$ cat src/rtl/dot_product_seq_if.sv
// -----------------------------------------------------------------------------
// dot_product_seq_if
//
// Purpose : bundles the operand-side and result-side valid/ready handshakes of
//           dot_product_seq into one interface.
//
// Signals :
//   in_valid  - producer presents a/b
//   in_ready  - block can accept a/b
//   a, b      - packed operand vectors, element i at [i*DW +: DW]
//   out_valid - result valid
//   out_ready - consumer takes result
//   result    - dot product, RW bits
//   busy      - block is computing or holding a result
//
// Modports:
//   master - producer/consumer side (drives operands, takes results)
//   slave  - the dot-product engine
// -----------------------------------------------------------------------------
interface dot_product_seq_if #(
  parameter int SIZE = 4,
  parameter int DW   = 8,
  parameter int RW   = 16
);
  logic                 in_valid;
  logic                 in_ready;
  logic [DW*SIZE-1:0]   a;
  logic [DW*SIZE-1:0]   b;
  logic                 out_valid;
  logic                 out_ready;
  logic [RW-1:0]        result;
  logic                 busy;

  modport master (
    output in_valid, a, b, out_ready,
    input  in_ready, out_valid, result, busy
  );

  modport slave (
    input  in_valid, a, b, out_ready,
    output in_ready, out_valid, result, busy
  );
endinterface

$ cat src/rtl/dot_product_seq.sv
// -----------------------------------------------------------------------------
// dot_product_seq
//
// Purpose : sequential dot product of two packed unsigned vectors, one
//           multiply-accumulate per clock. Operands are captured on the input
//           handshake, the sum is held on the output handshake until taken.
//
// Ports   :
//   clk  - system clock, rising edge
//   rst  - asynchronous, active-high reset
//   bus  - dot_product_seq_if.slave
//            in_valid/in_ready/a/b       : operand handshake
//            out_valid/out_ready/result  : result handshake
//            busy                        : high while computing or holding
//
// Build option:
//   DOTP_SATURATE_EN - when defined, the accumulator clamps at 2^RW-1 instead
//                      of wrapping modulo 2^RW. Ports and timing unchanged.
//
// Timing  : accept at edge N -> out_valid high after edge N+SIZE. With
//           out_ready tied high a new vector can be taken every SIZE+2 cycles.
// -----------------------------------------------------------------------------
module dot_product_seq #(
  parameter int SIZE = 4,
  parameter int DW   = 8,
  parameter int RW   = 16
) (
  input  logic               clk,
  input  logic               rst,
  dot_product_seq_if.slave   bus
);

  // Index needs at least one bit even for SIZE=1.
  localparam int IW = (SIZE > 1) ? $clog2(SIZE) : 1;
  localparam logic [IW-1:0] LAST_IDX = IW'(SIZE - 1);

  typedef enum logic [1:0] {
    S_IDLE = 2'd0,
    S_RUN  = 2'd1,
    S_DONE = 2'd2
  } state_t;

  // ---------------------------------------------------------------------------
  // Arithmetic helpers
  // ---------------------------------------------------------------------------

  // Full-width product is zero-extended or truncated to the accumulator width.
  function automatic logic [RW-1:0] prod_to_acc(input logic [2*DW-1:0] p);
    return RW'(p);
  endfunction

  // Accumulator update: wraps modulo 2^RW, or clamps at all-ones when the
  // saturating build is selected. Products are unsigned, so once clamped the
  // accumulator can only be re-clamped and stays at the maximum.
  function automatic logic [RW-1:0] acc_add(input logic [RW-1:0] acc,
                                            input logic [RW-1:0] p);
`ifdef DOTP_SATURATE_EN
    logic [RW:0] s;
    s = {1'b0, acc} + {1'b0, p};
    return s[RW] ? {RW{1'b1}} : s[RW-1:0];
`else
    return acc + p;
`endif
  endfunction

  // ---------------------------------------------------------------------------
  // State
  // ---------------------------------------------------------------------------
  state_t               state_q,     state_d;
  logic [IW-1:0]        idx_q,       idx_d;
  logic [RW-1:0]        acc_q,       acc_d;
  logic [DW*SIZE-1:0]   a_q,         a_d;
  logic [DW*SIZE-1:0]   b_q,         b_d;
  logic [RW-1:0]        result_q,    result_d;
  logic                 in_ready_q,  in_ready_d;
  logic                 out_valid_q, out_valid_d;
  logic                 busy_q,      busy_d;

  // ---------------------------------------------------------------------------
  // Element select and multiply-accumulate
  // ---------------------------------------------------------------------------
  logic [DW-1:0]        op_a;
  logic [DW-1:0]        op_b;
  logic [2*DW-1:0]      prod;
  logic [RW-1:0]        acc_sum;

  // Explicit mux over elements keeps the select free of variable part-selects.
  always_comb begin
    op_a = '0;
    op_b = '0;
    for (int i = 0; i < SIZE; i++) begin
      if (idx_q == IW'(i)) begin
        op_a = a_q[i*DW +: DW];
        op_b = b_q[i*DW +: DW];
      end
    end
  end

  always_comb begin
    prod    = {{DW{1'b0}}, op_a} * {{DW{1'b0}}, op_b};
    acc_sum = acc_add(acc_q, prod_to_acc(prod));
  end

  // ---------------------------------------------------------------------------
  // Control: next-state and next-output logic
  // ---------------------------------------------------------------------------
  always_comb begin
    state_d     = state_q;
    idx_d       = idx_q;
    acc_d       = acc_q;
    a_d         = a_q;
    b_d         = b_q;
    result_d    = result_q;
    in_ready_d  = in_ready_q;
    out_valid_d = out_valid_q;
    busy_d      = busy_q;

    unique case (state_q)
      S_IDLE: begin
        // Operands are sampled only here; later input changes are ignored.
        if (bus.in_valid && in_ready_q) begin
          a_d        = bus.a;
          b_d        = bus.b;
          acc_d      = '0;
          idx_d      = '0;
          state_d    = S_RUN;
          in_ready_d = 1'b0;
          busy_d     = 1'b1;
        end
      end

      S_RUN: begin
        acc_d = acc_sum;
        if (idx_q == LAST_IDX) begin
          // result only ever changes on this transition.
          result_d    = acc_sum;
          state_d     = S_DONE;
          out_valid_d = 1'b1;
        end else begin
          idx_d = idx_q + IW'(1);
        end
      end

      S_DONE: begin
        // in_ready stays low here, so the next accept is at least one cycle
        // after the result is taken.
        if (bus.out_ready) begin
          state_d     = S_IDLE;
          out_valid_d = 1'b0;
          in_ready_d  = 1'b1;
          busy_d      = 1'b0;
        end
      end

      default: begin
        state_d     = S_IDLE;
        out_valid_d = 1'b0;
        in_ready_d  = 1'b1;
        busy_d      = 1'b0;
      end
    endcase
  end

  // ---------------------------------------------------------------------------
  // Registers
  // ---------------------------------------------------------------------------
  always_ff @(posedge clk or posedge rst) begin
    if (rst) begin
      state_q     <= S_IDLE;
      idx_q       <= '0;
      acc_q       <= '0;
      a_q         <= '0;
      b_q         <= '0;
      result_q    <= '0;
      in_ready_q  <= 1'b1;
      out_valid_q <= 1'b0;
      busy_q      <= 1'b0;
    end else begin
      state_q     <= state_d;
      idx_q       <= idx_d;
      acc_q       <= acc_d;
      a_q         <= a_d;
      b_q         <= b_d;
      result_q    <= result_d;
      in_ready_q  <= in_ready_d;
      out_valid_q <= out_valid_d;
      busy_q      <= busy_d;
    end
  end

  // All outputs come straight from flops.
  assign bus.in_ready  = in_ready_q;
  assign bus.out_valid = out_valid_q;
  assign bus.result    = result_q;
  assign bus.busy      = busy_q;

endmodule

$ cat src/flat_wrapper.sv
// flat-port wrapper written by rule: the top's interface ports become plain ports
module dot_product_seq_flat 
#(
  parameter int SIZE = 4,
  parameter int DW   = 8,
  parameter int RW   = 16
)
  (clk, rst, bus_in_valid, bus_a, bus_b, bus_out_ready, bus_in_ready, bus_out_valid, bus_result, bus_busy);
  dot_product_seq_if #(.SIZE(SIZE), .DW(DW), .RW(RW)) bus_i ();
  input  logic clk;
  input  logic rst;
  input wire logic [$bits(bus_i.in_valid)-1:0] bus_in_valid;
  input wire logic [$bits(bus_i.a)-1:0] bus_a;
  input wire logic [$bits(bus_i.b)-1:0] bus_b;
  input wire logic [$bits(bus_i.out_ready)-1:0] bus_out_ready;
  output wire logic [$bits(bus_i.in_ready)-1:0] bus_in_ready;
  output wire logic [$bits(bus_i.out_valid)-1:0] bus_out_valid;
  output wire logic [$bits(bus_i.result)-1:0] bus_result;
  output wire logic [$bits(bus_i.busy)-1:0] bus_busy;
  assign bus_i.in_valid = bus_in_valid;
  assign bus_i.a = bus_a;
  assign bus_i.b = bus_b;
  assign bus_i.out_ready = bus_out_ready;
  assign bus_in_ready = bus_i.in_ready;
  assign bus_out_valid = bus_i.out_valid;
  assign bus_result = bus_i.result;
  assign bus_busy = bus_i.busy;
  dot_product_seq #(.SIZE(SIZE), .DW(DW), .RW(RW)) u_core (.clk(clk), .rst(rst), .bus(bus_i));
endmodule
$ cat config.mk
export PLATFORM = ihp-sg13g2
export DESIGN_NAME = dot_product_seq_flat
export DESIGN_NICKNAME = d
export VERILOG_FILES = /design/src/rtl/dot_product_seq_if.sv /design/src/rtl/dot_product_seq.sv /design/src/flat_wrapper.sv
export SDC_FILE = /design/constraint.sdc
export NUM_CORES = 1
export LEC_CHECK = 0
export CAP_MARGIN = 0
export CORE_UTILIZATION = 30
export DETAILED_ROUTE_END_ITERATION = 8
export DONT_BUFFER_PORTS = 1
export GPL_ROUTABILITY_DRIVEN = 1
export GPL_TIMING_DRIVEN = 0
export PLACE_DENSITY_LB_ADDON = 0.05
export SKIP_LAST_GASP = 1
export SLEW_MARGIN = 20
export SYNTH_ARGS = -nofsm -noshare
export SYNTH_HDL_FRONTEND = slang
export SYNTH_SLANG_ARGS = --single-unit
$ cat constraint.sdc
create_clock -name clk -period 3.75 [get_ports clk]
set_clock_uncertainty 0.2 [all_clocks]
set_input_delay 0.5625 -clock clk [delete_from_list [all_inputs] [get_ports clk]]
set_output_delay 0.5625 -clock clk [all_outputs]
set_load 0.01 [all_outputs]
$ cat ihp-sg13g2_excerpts/config.mk
# Excerpt of ihp-sg13g2/config.mk
# A value set with ?= is a default, which the design's own settings replace.
export DONT_USE_CELLS += \
sg13g2_lgcp_1 \
sg13g2_sighold \
sg13g2_slgcp_1 \
sg13g2_dfrbp_2
export MIN_ROUTING_LAYER    ?= Metal2
export MAX_ROUTING_LAYER    ?= Metal5
$ cat ihp-sg13g2_excerpts/tech.lef
# Excerpt of ihp-sg13g2/lef/sg13g2_tech.lef
LAYER Metal1
  TYPE ROUTING ;
  DIRECTION HORIZONTAL ;
  PITCH 0.42 ;
  WIDTH 0.16 ;
END Metal1
LAYER Metal2
  TYPE ROUTING ;
  DIRECTION VERTICAL ;
  PITCH 0.48 ;
  WIDTH 0.20 ;
END Metal2
LAYER Metal3
  TYPE ROUTING ;
  DIRECTION HORIZONTAL ;
  PITCH 0.42 ;
  WIDTH 0.20 ;
END Metal3
LAYER Metal4
  TYPE ROUTING ;
  DIRECTION VERTICAL ;
  PITCH 0.48 ;
  WIDTH 0.20 ;
END Metal4
LAYER Metal5
  TYPE ROUTING ;
  DIRECTION HORIZONTAL ;
  PITCH 0.42 ;
  WIDTH 0.20 ;
END Metal5
# Excerpt of ihp-sg13g2/lef/sg13g2_stdcell.lef
SITE CoreSite
  CLASS CORE ;
  SIZE 0.48 BY 3.78 ;
END CoreSite
$ cat ihp-sg13g2_excerpts/setRC.tcl
# Excerpt of ihp-sg13g2/setRC.tcl
# kohm/um and pF/um, for estimates until the routed wires are extracted.
set_layer_rc -layer Metal2 -resistance 2.53519E-03 -capacitance 1.69121E-04
set_layer_rc -layer Metal3 -resistance 1.54329E-03 -capacitance 1.82832E-04
set_layer_rc -layer Metal4 -resistance 6.31424E-04 -capacitance 1.66454E-04
set_layer_rc -layer Metal5 -resistance 6.84051E-04 -capacitance 8.57431E-05
set_wire_rc -signal -resistance 2.07259E-03 -capacitance 1.73072E-04
set_wire_rc -clock -resistance 2.48603E-03 -capacitance 1.44812E-04
$ cat ihp-sg13g2_excerpts/cells.lib
/* An excerpt, not the whole library; the values are those that the flow read. It holds, for a
   selection of cell families, the type with the most instances after synthesis of the first run.
   Some cells of the worst setup path after layout of the first run are included. Delay tables are
   given for some arcs of that path, cut to the rows and columns near its slews and loads. Where
   several tables fit an arc's edges, the slowest sets its delay; tables that set no delay on this
   path are left out. Further tables are examples, with their first few index points only.
   Everything else is left out. */
/* ihp-sg13g2/lib/sg13g2_stdcell_typ_1p20V_25C.lib */
library (sg13g2_stdcell_typ_1p20V_25C) {
  delay_model : table_lookup;
  capacitive_load_unit (1,pf);
  leakage_power_unit : "1pW";
  time_unit : "1ns";
  voltage_unit : "1V";
  input_threshold_pct_fall : 50;
  input_threshold_pct_rise : 50;
  nom_temperature : 25;
  nom_voltage : 1.2;
  output_threshold_pct_fall : 50;
  output_threshold_pct_rise : 50;
  slew_lower_threshold_pct_fall : 20;
  slew_lower_threshold_pct_rise : 20;
  slew_upper_threshold_pct_fall : 80;
  slew_upper_threshold_pct_rise : 80;
  operating_conditions (sg13g2_stdcell_typ_1p20V_25C) {
    process : 1;
    temperature : 25;
    voltage : 1.2;
  }
  lu_table_template (TIMING_DELAY_7x7ds1) {
    variable_1 : input_net_transition;
    variable_2 : total_output_net_capacitance;
  }
  power_lut_template (passive_POWER_7x1ds1) {
    variable_1 : input_transition_time;
  }
  cell (sg13g2_a221oi_1) {
    area : 14.5152;
    pin (Y) {
      direction : "output";
      function : "!((A1*A2)+(B1*B2)+C1)";
      timing () {
        related_pin : "B2";
        timing_sense : negative_unate;
        timing_type : combinational;
        when : "(A1 * !A2 * B1 * !C1)";
        cell_rise (TIMING_DELAY_7x7ds1) {
          index_1 ("0.0186, 0.0966, 0.174");
          index_2 ("0.001, 0.0234, 0.039");
          values ( \
            "0.107336, 0.3069, 0.444153", \
            "0.136267, 0.33759, 0.475176", \
            "0.157489, 0.364341, 0.502094" \
          );
        }
      }
    }
    pin (A1) {
      direction : "input";
      capacitance : 0.00296655;
    }
    pin (A2) {
      direction : "input";
      capacitance : 0.00300247;
    }
    pin (B1) {
      direction : "input";
      capacitance : 0.00292453;
    }
    pin (B2) {
      direction : "input";
      capacitance : 0.00302059;
    }
    pin (C1) {
      direction : "input";
      capacitance : 0.0028559;
    }
  }
  cell (sg13g2_buf_2) {
    area : 9.072;
    pin (X) {
      direction : "output";
      function : "A";
      timing () {
        related_pin : "A";
        timing_sense : positive_unate;
        timing_type : combinational;
        cell_fall (TIMING_DELAY_7x7ds1) {
          index_1 ("0.0186, 0.0966, 0.174");
          index_2 ("0.001, 0.0468");
          values ( \
            "0.0610477, 0.122568", \
            "0.0973287, 0.160149", \
            "0.121182, 0.185907" \
          );
        }
      }
    }
    pin (A) {
      direction : "input";
      capacitance : 0.00261926;
    }
  }
  cell (sg13g2_dfrbpq_1) {
    area : 48.9888;
    cell_leakage_power : 510.516;
    pin (Q) {
      direction : "output";
      function : "IQ";
    }
    pin (CLK) {
      direction : "input";
      capacitance : 0.00276968;
      internal_power () {
        rise_power (passive_POWER_7x1ds1) {
          index_1 ("0.0186, 0.0966, 0.174");
          values ( \
            "0.0110468, 0.0106605, 0.0106869" \
          );
        }
      }
    }
    pin (D) {
      direction : "input";
      capacitance : 0.00141962;
    }
    pin (RESET_B) {
      direction : "input";
      capacitance : 0.00508666;
    }
    ff (IQ,IQN) {
      clear : "RESET_B'";
      clocked_on : "CLK";
      next_state : "D";
    }
  }
  cell (sg13g2_dfrbpq_2) {
    area : 50.8032;
    pin (Q) {
      direction : "output";
      function : "IQ";
      timing () {
        related_pin : "CLK";
        timing_sense : non_unate;
        timing_type : rising_edge;
        cell_rise (TIMING_DELAY_7x7ds1) {
          index_1 ("0.0186, 0.0966, 0.174");
          index_2 ("0.001, 0.0468, 0.078");
          values ( \
            "0.167479, 0.239245, 0.282804", \
            "0.205028, 0.276785, 0.320311", \
            "0.230715, 0.302456, 0.345941" \
          );
        }
      }
    }
    pin (CLK) {
      direction : "input";
      capacitance : 0.00277906;
    }
    pin (D) {
      direction : "input";
      capacitance : 0.00142328;
    }
    pin (RESET_B) {
      direction : "input";
      capacitance : 0.00513072;
    }
    ff (IQ,IQN) {
      clear : "RESET_B'";
      clocked_on : "CLK";
      next_state : "D";
    }
  }
  cell (sg13g2_mux2_1) {
    area : 18.144;
    cell_leakage_power : 246.339;
    pin (X) {
      direction : "output";
      function : "(!S*A0)+(S*A1)";
    }
    pin (A0) {
      direction : "input";
      capacitance : 0.00278055;
    }
    pin (A1) {
      direction : "input";
      capacitance : 0.00288461;
    }
    pin (S) {
      direction : "input";
      capacitance : 0.00505031;
    }
  }
  cell (sg13g2_nand2_1) {
    area : 7.2576;
    cell_leakage_power : 81.2456;
    pin (Y) {
      direction : "output";
      function : "!(A*B)";
    }
    pin (A) {
      direction : "input";
      capacitance : 0.00288593;
    }
    pin (B) {
      direction : "input";
      capacitance : 0.00297812;
    }
  }
  cell (sg13g2_nand2_2) {
    area : 10.8864;
    pin (Y) {
      direction : "output";
      function : "!(A*B)";
      timing () {
        related_pin : "B";
        timing_sense : negative_unate;
        timing_type : combinational;
        cell_rise (TIMING_DELAY_7x7ds1) {
          index_1 ("0.0186, 0.0966");
          index_2 ("0.001, 0.0468");
          values ( \
            "0.0246127, 0.0903247", \
            "0.0487727, 0.133504" \
          );
        }
      }
    }
    pin (A) {
      direction : "input";
      capacitance : 0.00559162;
    }
    pin (B) {
      direction : "input";
      capacitance : 0.00571313;
    }
  }
  cell (sg13g2_o21ai_1) {
    area : 9.072;
    cell_leakage_power : 126.64;
    pin (Y) {
      direction : "output";
      function : "!((A1+A2)*B1)";
      timing () {
        related_pin : "A2";
        timing_sense : negative_unate;
        timing_type : combinational;
        cell_rise (TIMING_DELAY_7x7ds1) {
          index_1 ("0.0186, 0.0966");
          index_2 ("0.001, 0.0234");
          values ( \
            "0.0584838, 0.216364", \
            "0.0878974, 0.251992" \
          );
        }
      }
    }
    pin (A1) {
      direction : "input";
      capacitance : 0.00337155;
    }
    pin (A2) {
      direction : "input";
      capacitance : 0.0033406;
    }
    pin (B1) {
      direction : "input";
      capacitance : 0.00320963;
    }
  }
  cell (sg13g2_xnor2_1) {
    area : 14.5152;
    cell_leakage_power : 194.767;
    pin (Y) {
      direction : "output";
      function : "!(A^B)";
      timing () {
        related_pin : "B";
        timing_sense : positive_unate;
        timing_type : combinational;
        when : "A";
        cell_fall (TIMING_DELAY_7x7ds1) {
          index_1 ("0.0186, 0.0966");
          index_2 ("0.001, 0.0234, 0.039");
          values ( \
            "0.0719399, 0.16319, 0.226812", \
            "0.103958, 0.197621, 0.261463" \
          );
        }
      }
    }
    pin (A) {
      direction : "input";
      capacitance : 0.00562179;
    }
    pin (B) {
      direction : "input";
      capacitance : 0.00508831;
    }
  }
}
**Cells and area after synthesis of the first run, for the excerpt's cell types**

Cells by type:

| cell type | number | area (um^2) |
|---|---|---|
| nand2_1 | 153 | 1,110.4 |
| dfrbpq_1 | 103 | 5,045.8 |
| o21ai_1 | 93 | 843.7 |
| xnor2_1 | 88 | 1,277.3 |
| mux2_1 | 72 | 1,306.4 |
| buf_2 | 20 | 181.4 |
| a221oi_1 | 10 | 145.2 |
| types not in the excerpt (25) | 377 | 4,168.6 |
| total | 916 | 14,078.8 |

**Slew, load and delay along the final worst setup path of the first run**

Loads are pin plus wire capacitance. Wire resistance can move a delay away from a plain table lookup.

- Path type: register to register
- Launch clock arrival: 0.2984 ns

Arcs:

| cell type | arc | transitions | input wire delay (ns) | slew at the input (ns) | load capacitance (pF) | cell delay (ns) |
|---|---|---|---|---|---|---|
| dfrbpq_2 | CLK->Q | rise->rise | 0.0000 | 0.0308 | 0.0240 | 0.2092 |
| buf_16 | A->X | rise->rise | 0.0003 | 0.0603 | 0.0296 | 0.0817 |
| buf_16 | A->X | rise->rise | 0.0008 | 0.0231 | 0.1112 | 0.0783 |
| buf_16 | A->X | rise->rise | 0.0041 | 0.0408 | 0.0234 | 0.0711 |
| buf_16 | A->X | rise->rise | 0.0004 | 0.0208 | 0.0844 | 0.0730 |
| mux4_1 | S0->X | rise->fall | 0.0003 | 0.0336 | 0.0235 | 0.2832 |
| buf_8 | A->X | fall->fall | 0.0007 | 0.0985 | 0.0234 | 0.1088 |
| buf_16 | A->X | fall->fall | 0.0003 | 0.0266 | 0.0491 | 0.0752 |
| nand2_2 | B->Y | fall->rise | 0.0003 | 0.0249 | 0.0094 | 0.0388 |
| xor2_1 | A->X | rise->rise | 0.0001 | 0.0360 | 0.0102 | 0.1351 |
| xnor2_1 | B->Y | rise->rise | 0.0001 | 0.1094 | 0.0063 | 0.1202 |
| buf_1 | A->X | rise->rise | 0.0000 | 0.0949 | 0.0071 | 0.1002 |
| (+2 left out) | -- | -- | -- | -- | -- | -- |
| xnor2_1 | A->Y | rise->rise | 0.0004 | 0.1803 | 0.0146 | 0.1900 |
| buf_1 | A->X | rise->rise | 0.0002 | 0.1588 | 0.0051 | 0.1118 |
| a221oi_1 | B1->Y | rise->fall | 0.0000 | 0.0351 | 0.0104 | 0.0932 |
| or3_2 | C->X | fall->fall | 0.0002 | 0.1084 | 0.0263 | 0.2307 |
| a221oi_1 | A1->Y | fall->rise | 0.0011 | 0.0774 | 0.0046 | 0.1603 |
| a221oi_1 | A1->Y | rise->fall | 0.0000 | 0.1257 | 0.0031 | 0.1072 |
| buf_2 | A->X | fall->fall | 0.0000 | 0.1005 | 0.0164 | 0.1195 |
| a221oi_1 | B2->Y | fall->rise | 0.0004 | 0.0390 | 0.0107 | 0.2016 |
| buf_2 | A->X | rise->rise | 0.0002 | 0.1948 | 0.0114 | 0.1390 |
| o21ai_1 | A2->Y | rise->fall | 0.0001 | 0.0410 | 0.0119 | 0.0934 |
| xnor2_1 | B->Y | fall->fall | 0.0002 | 0.0878 | 0.0088 | 0.1330 |
| o21ai_1 | A2->Y | fall->rise | 0.0001 | 0.0736 | 0.0045 | 0.1043 |

- Arrival time: 3.6526 ns
- Required time: 3.7112 ns
- Setup slack: 0.0586 ns

==> results of run 1 <==
-- registers in the layout (all words and copies together), names as in the netlist --
register and flops:
u_core.bus.result 16, u_core.acc_q 16, u_core.state_q 2, u_core.bus.busy 1, u_core.b_q 32, u_core.bus.in_ready 1
u_core.bus.out_valid 1, u_core.idx_q 2, u_core.a_q 32
-- Yosys cell counts, types with 17 or more instances --
cell	instances
a21o_1	17
a21oi_1	42
a22oi_1	24
and2_1	21
buf_1	35
buf_2	20
dfrbpq_1	103
inv_1	21
mux2_1	72
nand2_1	153
nand3_1	19
nor2_1	57
o21ai_1	93
xnor2_1	88
xor2_1	27
-- cells by family after synthesis --
kind of cell,after synthesis,share of synthesized area [%]
compound gates,186,13.1
simple gates,333,19.6
xor+xnor,115,11.9
mux,88,13.6
flops,103,35.8
buf+inv,91,6.02
-- per-layer routing --
layer / part of all wire (%) / up-vias / global-route usage (%)
Metal2: 53 / 3116 / 17.9
Metal1: - / 3620 / -
Metal5: 0 / - / 0
Metal4: 1.3 / 0 / 0.185
Metal3: 46 / 73 / 12.4
-- cell type report --
type | instances | area [um^2]
multi-input cells | 722 | 8310
inverters | 21 | 114
repair buffers | 167 | 1570
clock buffers | 17 | 749
flip-flops and latches | 103 | 5050
clock inverters | 9 | 49.0
fillers | 3022 | 29100
plain buffers | 69 | 791
-- worst max-delay path by stage --
stage,startpoint,endpoint,cells after the start
after floorplan,u_core.idx_q[0],u_core.bus.result[14],20
after global placement,u_core.idx_q[0],u_core.bus.result[14],19
after detailed placement,u_core.idx_q[0],u_core.bus.result[14],24
after CTS,u_core.idx_q[0],u_core.acc_q[15],25
after global routing,u_core.idx_q[0],u_core.bus.result[14],25
final,u_core.idx_q[0],u_core.acc_q[15],25
-- metrics by stage --
step / utilization (%) / setup TNS, ps / cell area (um^2)
floorplan: - / 0 / 14100
global route: 36.4 / -1390 / 16600
CTS: 35.4 / 0 / 16200
detailed placement: 31.7 / -17460 / 14500
global placement: 30.8 / -1820 / 14100
finish: 36.4 / 0 / 16600
-- repair_timing --
action                                  4_1_cts  5_1_grt
pin swaps                                    45       55
setup buffers                                75       38
gates resized for setup                      67       36
endpoints found under the setup margin       20       14
-- worst max-delay path: stages, from the launching register on --
cell and delay [ps]:
dfrbpq_2 210, buf_16 80, buf_16 80, buf_16 70, buf_16 70, mux4_1 280
buf_8 110, buf_16 80, nand2_2 40, xor2_1 140, xnor2_1 120, buf_1 100
xnor2_1 100, xnor2_1 190, xnor2_1 190, buf_1 110, a221oi_1 90, or3_2 230
a221oi_1 160, a221oi_1 110, buf_2 120, a221oi_1 200, buf_2 140, o21ai_1 90
xnor2_1 130, o21ai_1 100
==> reports/qor.yml, run 1 <==
timing:
  fin_crit_ps: 3690
  rsz0062_at_grt: "true"
  finalSetupViolCount: 0
  fanout_violations: 1
  relSlewSlack_pct: 84.6
  holdWs_ps: 87.8
  slew_viol_final: 0
  min_period_over_period_pct: 98.4
  hold_viol_final: 0
  timing.fmax_mhz: 271
  setup_ws_ps: 58.6
  max_slew.worst_pin.slew_ps: 387
final_layout:
  fin_nets: 1169
  diodes: 0
  layout_common_cells: "buf_1 (156), nand2_1 (144), dfrbpq_1 (102)"
  syn_to_final_growth_pct: 18.1
  final_cells: 1108
  layout_commonest_cell: "buf_1"
  drive_above_1_share_pct: 11.5
worst_setup_path:
  required_ps: 3710
  cp-end-kind: "register"
  worstSetupStartpointType: "register"
  cp.arrival_ps: 3650
  r2r_start: "u_core.idx_q[0]"
  worst_r2r_path_depth: 25
  reg2reg_setup_slack_ps: 60
  cp_max_fo: 8
  worstSetupPathType: "reg2reg"
  rr_endpoint: "u_core.acc_q[15]"
place:
  dpl.hpwl_mm: 27.9
  post-place-ws_ps: -1530
  portBuffers: 0
  gp_congestion: 0.504
  dpl.cell_count: 976
clock_tree:
  path_clk_slew_ps: 40
  clk_latency_ps: 320
  ctsHtreeMaxLevel: 4
  hold_buffers: 0
  cts_root_buffer: "buf_8"
  cts.sinks: 103
  clk_path_buf_depth: 2
  cts_buffers: 17
  cts_tree: "built"
detailed_routing:
  dr.pass1.iters: 4
  metal2_length_mm: 19.0
  final_antenna_net_count: 0
  wirelength_mm: 35.8
  wl_metal4_um: 469
  wl_per_cell_um: 32.3
  drcViolationCount: 0
  vias: 6809
  wl_metal3_mm: 16.3
  drtIter0Drc: 312
  vias_per_cell: 6.15
floorplanning:
  rows: 56
  pin_count: 87
  coreArea_um2: 45700
  die_y_um: 252
  nWellTaps: 0
  die_area_um2: 63300
  start_util_pct: 30.8
  die_w_um: 252
run_status:
  outcome: "finished with violations"
  violations: "max-fanout violations"
global_route:
  grt_max_degree: 17
  grt_pass1_wl_mm: 52.2
  antenna_found_initial: 0
  grt_overflow: 0
  grt_use_total_pct: 7.48
  grt_pass1_vias: 7050
synthesis:
  synthCells: 916
  yosys.cell_types.count: 32
  synth_ff_type: "dfrbpq_1"
  ys_ff_latch: 103
  yosys_warnings: 1
  seq_area_frac_synth_pct: 35.8
  syn_avg_cell_area_um2: 15.4
  synthTopCellsByArea: "dfrbpq_1 (36%), mux2_1 (9.3%), xnor2_1 (9.1%)"
  syn-cell-area_um2: 14100
  syn_nets: 984
  synth_top_area_share_pct: 35.8
  yosysTopAreaCell: "dfrbpq_1"
job:
  drv_cap: 0
worst_hold_path:
  hp-class: "reg2reg"
  min_path_cells: 2
  whs_endpoint: "u_core.acc_q[4]"
  hold_path.startpoint: "u_core.acc_q[4]"
Power of run 1 is not shown: default switching activity piles up to over one toggle a cycle in this logic, so the estimate is an artifact.
==> inputs of run 2 (changes only) <==
--- a/config.mk
+++ b/config.mk
@@ -11,6 +11,7 @@
 export DONT_BUFFER_PORTS = 1
 export GPL_ROUTABILITY_DRIVEN = 1
 export GPL_TIMING_DRIVEN = 0
+export HOLD_SLACK_MARGIN = 0.15
 export PLACE_DENSITY_LB_ADDON = 0.05
 export SKIP_LAST_GASP = 1
 export SLEW_MARGIN = 20
==> reports/qor.yml, run 2 (same netlist as run 1, synthesis figures left out) <==
timing:
  finalSetupViolCount: 0  # unchanged
  max_slew.worst_pin.slew_ps: 397  # +9.92 ps
  relSlewSlack_pct: 84.2  # -0.40 points
  hold_viol_final: 0  # unchanged
  holdWs_ps: 147  # +58.7 ps
  rsz0062_at_grt: "true"
  slew_viol_final: 0  # unchanged
  timing.fmax_mhz: 269  # -0.60%
  fin_crit_ps: 3710  # +22.3 ps
  min_period_over_period_pct: 99.0  # +0.60 points
  fanout_violations: 1  # unchanged
worst_setup_path:
  cp_slowest_cell: "mux4_1"
  required_ps: 3710  # about the same
  worstSetupStartpointType: "register"
  worstSetupPathType: "reg2reg"
  cp_max_fo: 8  # unchanged
  reg2reg_setup_slack_ps: 40  # -20 ps
  cp-end-kind: "register"
  cp.arrival_ps: 3680  # +30 ps
  critPathMaxStageDelay_ps: 280  # about the same
clock_tree:
  cts.sinks: 103  # unchanged
  cts_tree: "built"
  cts_buffers: 17  # unchanged
  ctsHtreeMaxLevel: 4  # unchanged
  clk_latency_ps: 320  # about the same
  path_clk_slew_ps: 30  # about the same
  clk_path_buf_depth: 2  # unchanged
  cts_root_buffer: "buf_8"
global_route:
  grt_pass1_wl_mm: 54.7  # +4.7%
  grt_pass1_vias: 7529  # +6.8%
  antenna_found_initial: 0  # unchanged
  grt_overflow: 0  # unchanged
  grt_max_degree: 17  # unchanged
  grt_use_total_pct: 7.74  # +0.26 points
floorplanning:
  start_util_pct: 30.8  # unchanged
  coreArea_um2: 45700  # unchanged
  rows: 56  # unchanged
  nWellTaps: 0  # unchanged
  pin_count: 87  # unchanged
  die_y_um: 252  # unchanged
  die_area_um2: 63300  # unchanged
  die_w_um: 252  # unchanged
run_status:
  violations: "max-fanout violations"
  outcome: "finished with violations"
detailed_routing:
  drtIter0Drc: 341  # +9.3%
  metal2_length_mm: 19.7  # +3.8%
  dr.pass1.iters: 4  # unchanged
  drcViolationCount: 0  # unchanged
  vias: 7377  # +8.3%
  vias_per_cell: 5.93  # -3.6%
  wl_metal4_um: 621  # +32%
  wirelength_mm: 37.1  # +3.4%
  final_antenna_net_count: 0  # unchanged
  wl_per_cell_um: 29.8  # -8.0%
  wl_metal3_mm: 16.7  # +2.2%
worst_hold_path:
  hp-class: "reg2reg"
final_layout:
  fin_nets: 1306  # +12%
  drive_above_1_share_pct: 10.0  # -1.4 points
  final_cells: 1245  # +12%
  layout_common_cells: "buf_1 (146), dlygate4sd3_1 (146), nand2_1 (145)"
  syn_to_final_growth_pct: 34.2
  multiInputGateArea_um2: 8300  # -0.13%
  post-route-util_pct: 41.3  # +5.0 points
  diodes: 0  # unchanged
  reg.largest.list: "u_core.a_q: 32 flops, u_core.b_q: 32 flops"
  final.fill_count: 2904  # -3.9%
  seqCellArea_um2: 5050  # unchanged
place:
  dpl.cell_count: 976  # unchanged
  dpl.hpwl_mm: 27.9  # unchanged
  portBuffers: 0  # unchanged
  gp_congestion: 0.504  # unchanged
job:
  drv_cap: 0  # unchanged
[run 2: changes by cell type in the layout (fill, tap and decap cells not counted), sizes merged]
cell         delta
buf             -9
dlygate4sd3   +146
[run 2: layout make-up]
| class | instances | area share [%] |
|---|---|---|
| multi-input combinational | 722 | 43.9 |
| inverter | 21 | 0.605 |
| timing repair buffer | 304 | 20.5 |
| sequential | 103 | 26.7 |
| buffer | 69 | 4.09 |
| clock buffer | 17 | 3.96 |
| clock inverter | 9 | 0.259 |
[run 2: worst max-delay path: cells and delay by family, from the launching register on]
| family | cells | cell delay (ps) |
|---|---|---|
| mux | 1 | 280 |
| xor+xnor | 6 | 850 |
| simple gates | 2 | 290 |
| compound gates | 6 | 760 |
| flops | 1 | 220 |
| buf+inv | 10 | 970 |
[run 2: routing by layer]
metal / up-vias / track usage [%] / part of all wire [%]
Metal1: 3899 / - / -
Metal2: 3378 / 18.5 / 53
Metal3: 96 / 12.8 / 45
Metal4: 4 / 0.185 / 1.7
Metal5: - / 0 / 0.022
[run 2: path summary, 6_finish.rpt]
path,from,end,cells after the start
max in group asynchronous,rst,u_core.b_q[2],5
setup reg to reg,u_core.idx_q[0],u_core.acc_q[15],25
min in group asynchronous,rst,u_core.acc_q[6],3
hold / removal,u_core.bus.result[14],u_core.bus.result[14],2
hold reg to reg,u_core.bus.result[14],u_core.bus.result[14],2
setup / recovery,u_core.idx_q[0],u_core.acc_q[15],25
[run 2: what timing repair did]
item / 4_1_cts / 5_1_grt
gates resized for setup: 67 / 26
hold buffers: 94 / 52
setup buffers: 75 / 30
hold endpoints to repair: 93 / 52
pin swaps: 45 / 41
setup endpoints to repair: 20 / 14
gates cloned: 0 / 0
[run 2: per-stage QoR]
step / instance area (um^2) / setup slack (ps) / TNS (ps)
after global routing: 18900 / -284 / -1680
after floorplan: 14100 / 621 / 0
after global placement: 14100 / -478 / -1820
after CTS: 17700 / 5.96 / 0
after detailed placement: 14500 / -1530 / -17460
final: 18900 / 36.3 / 0
Power of run 2 is left out for the same reason.
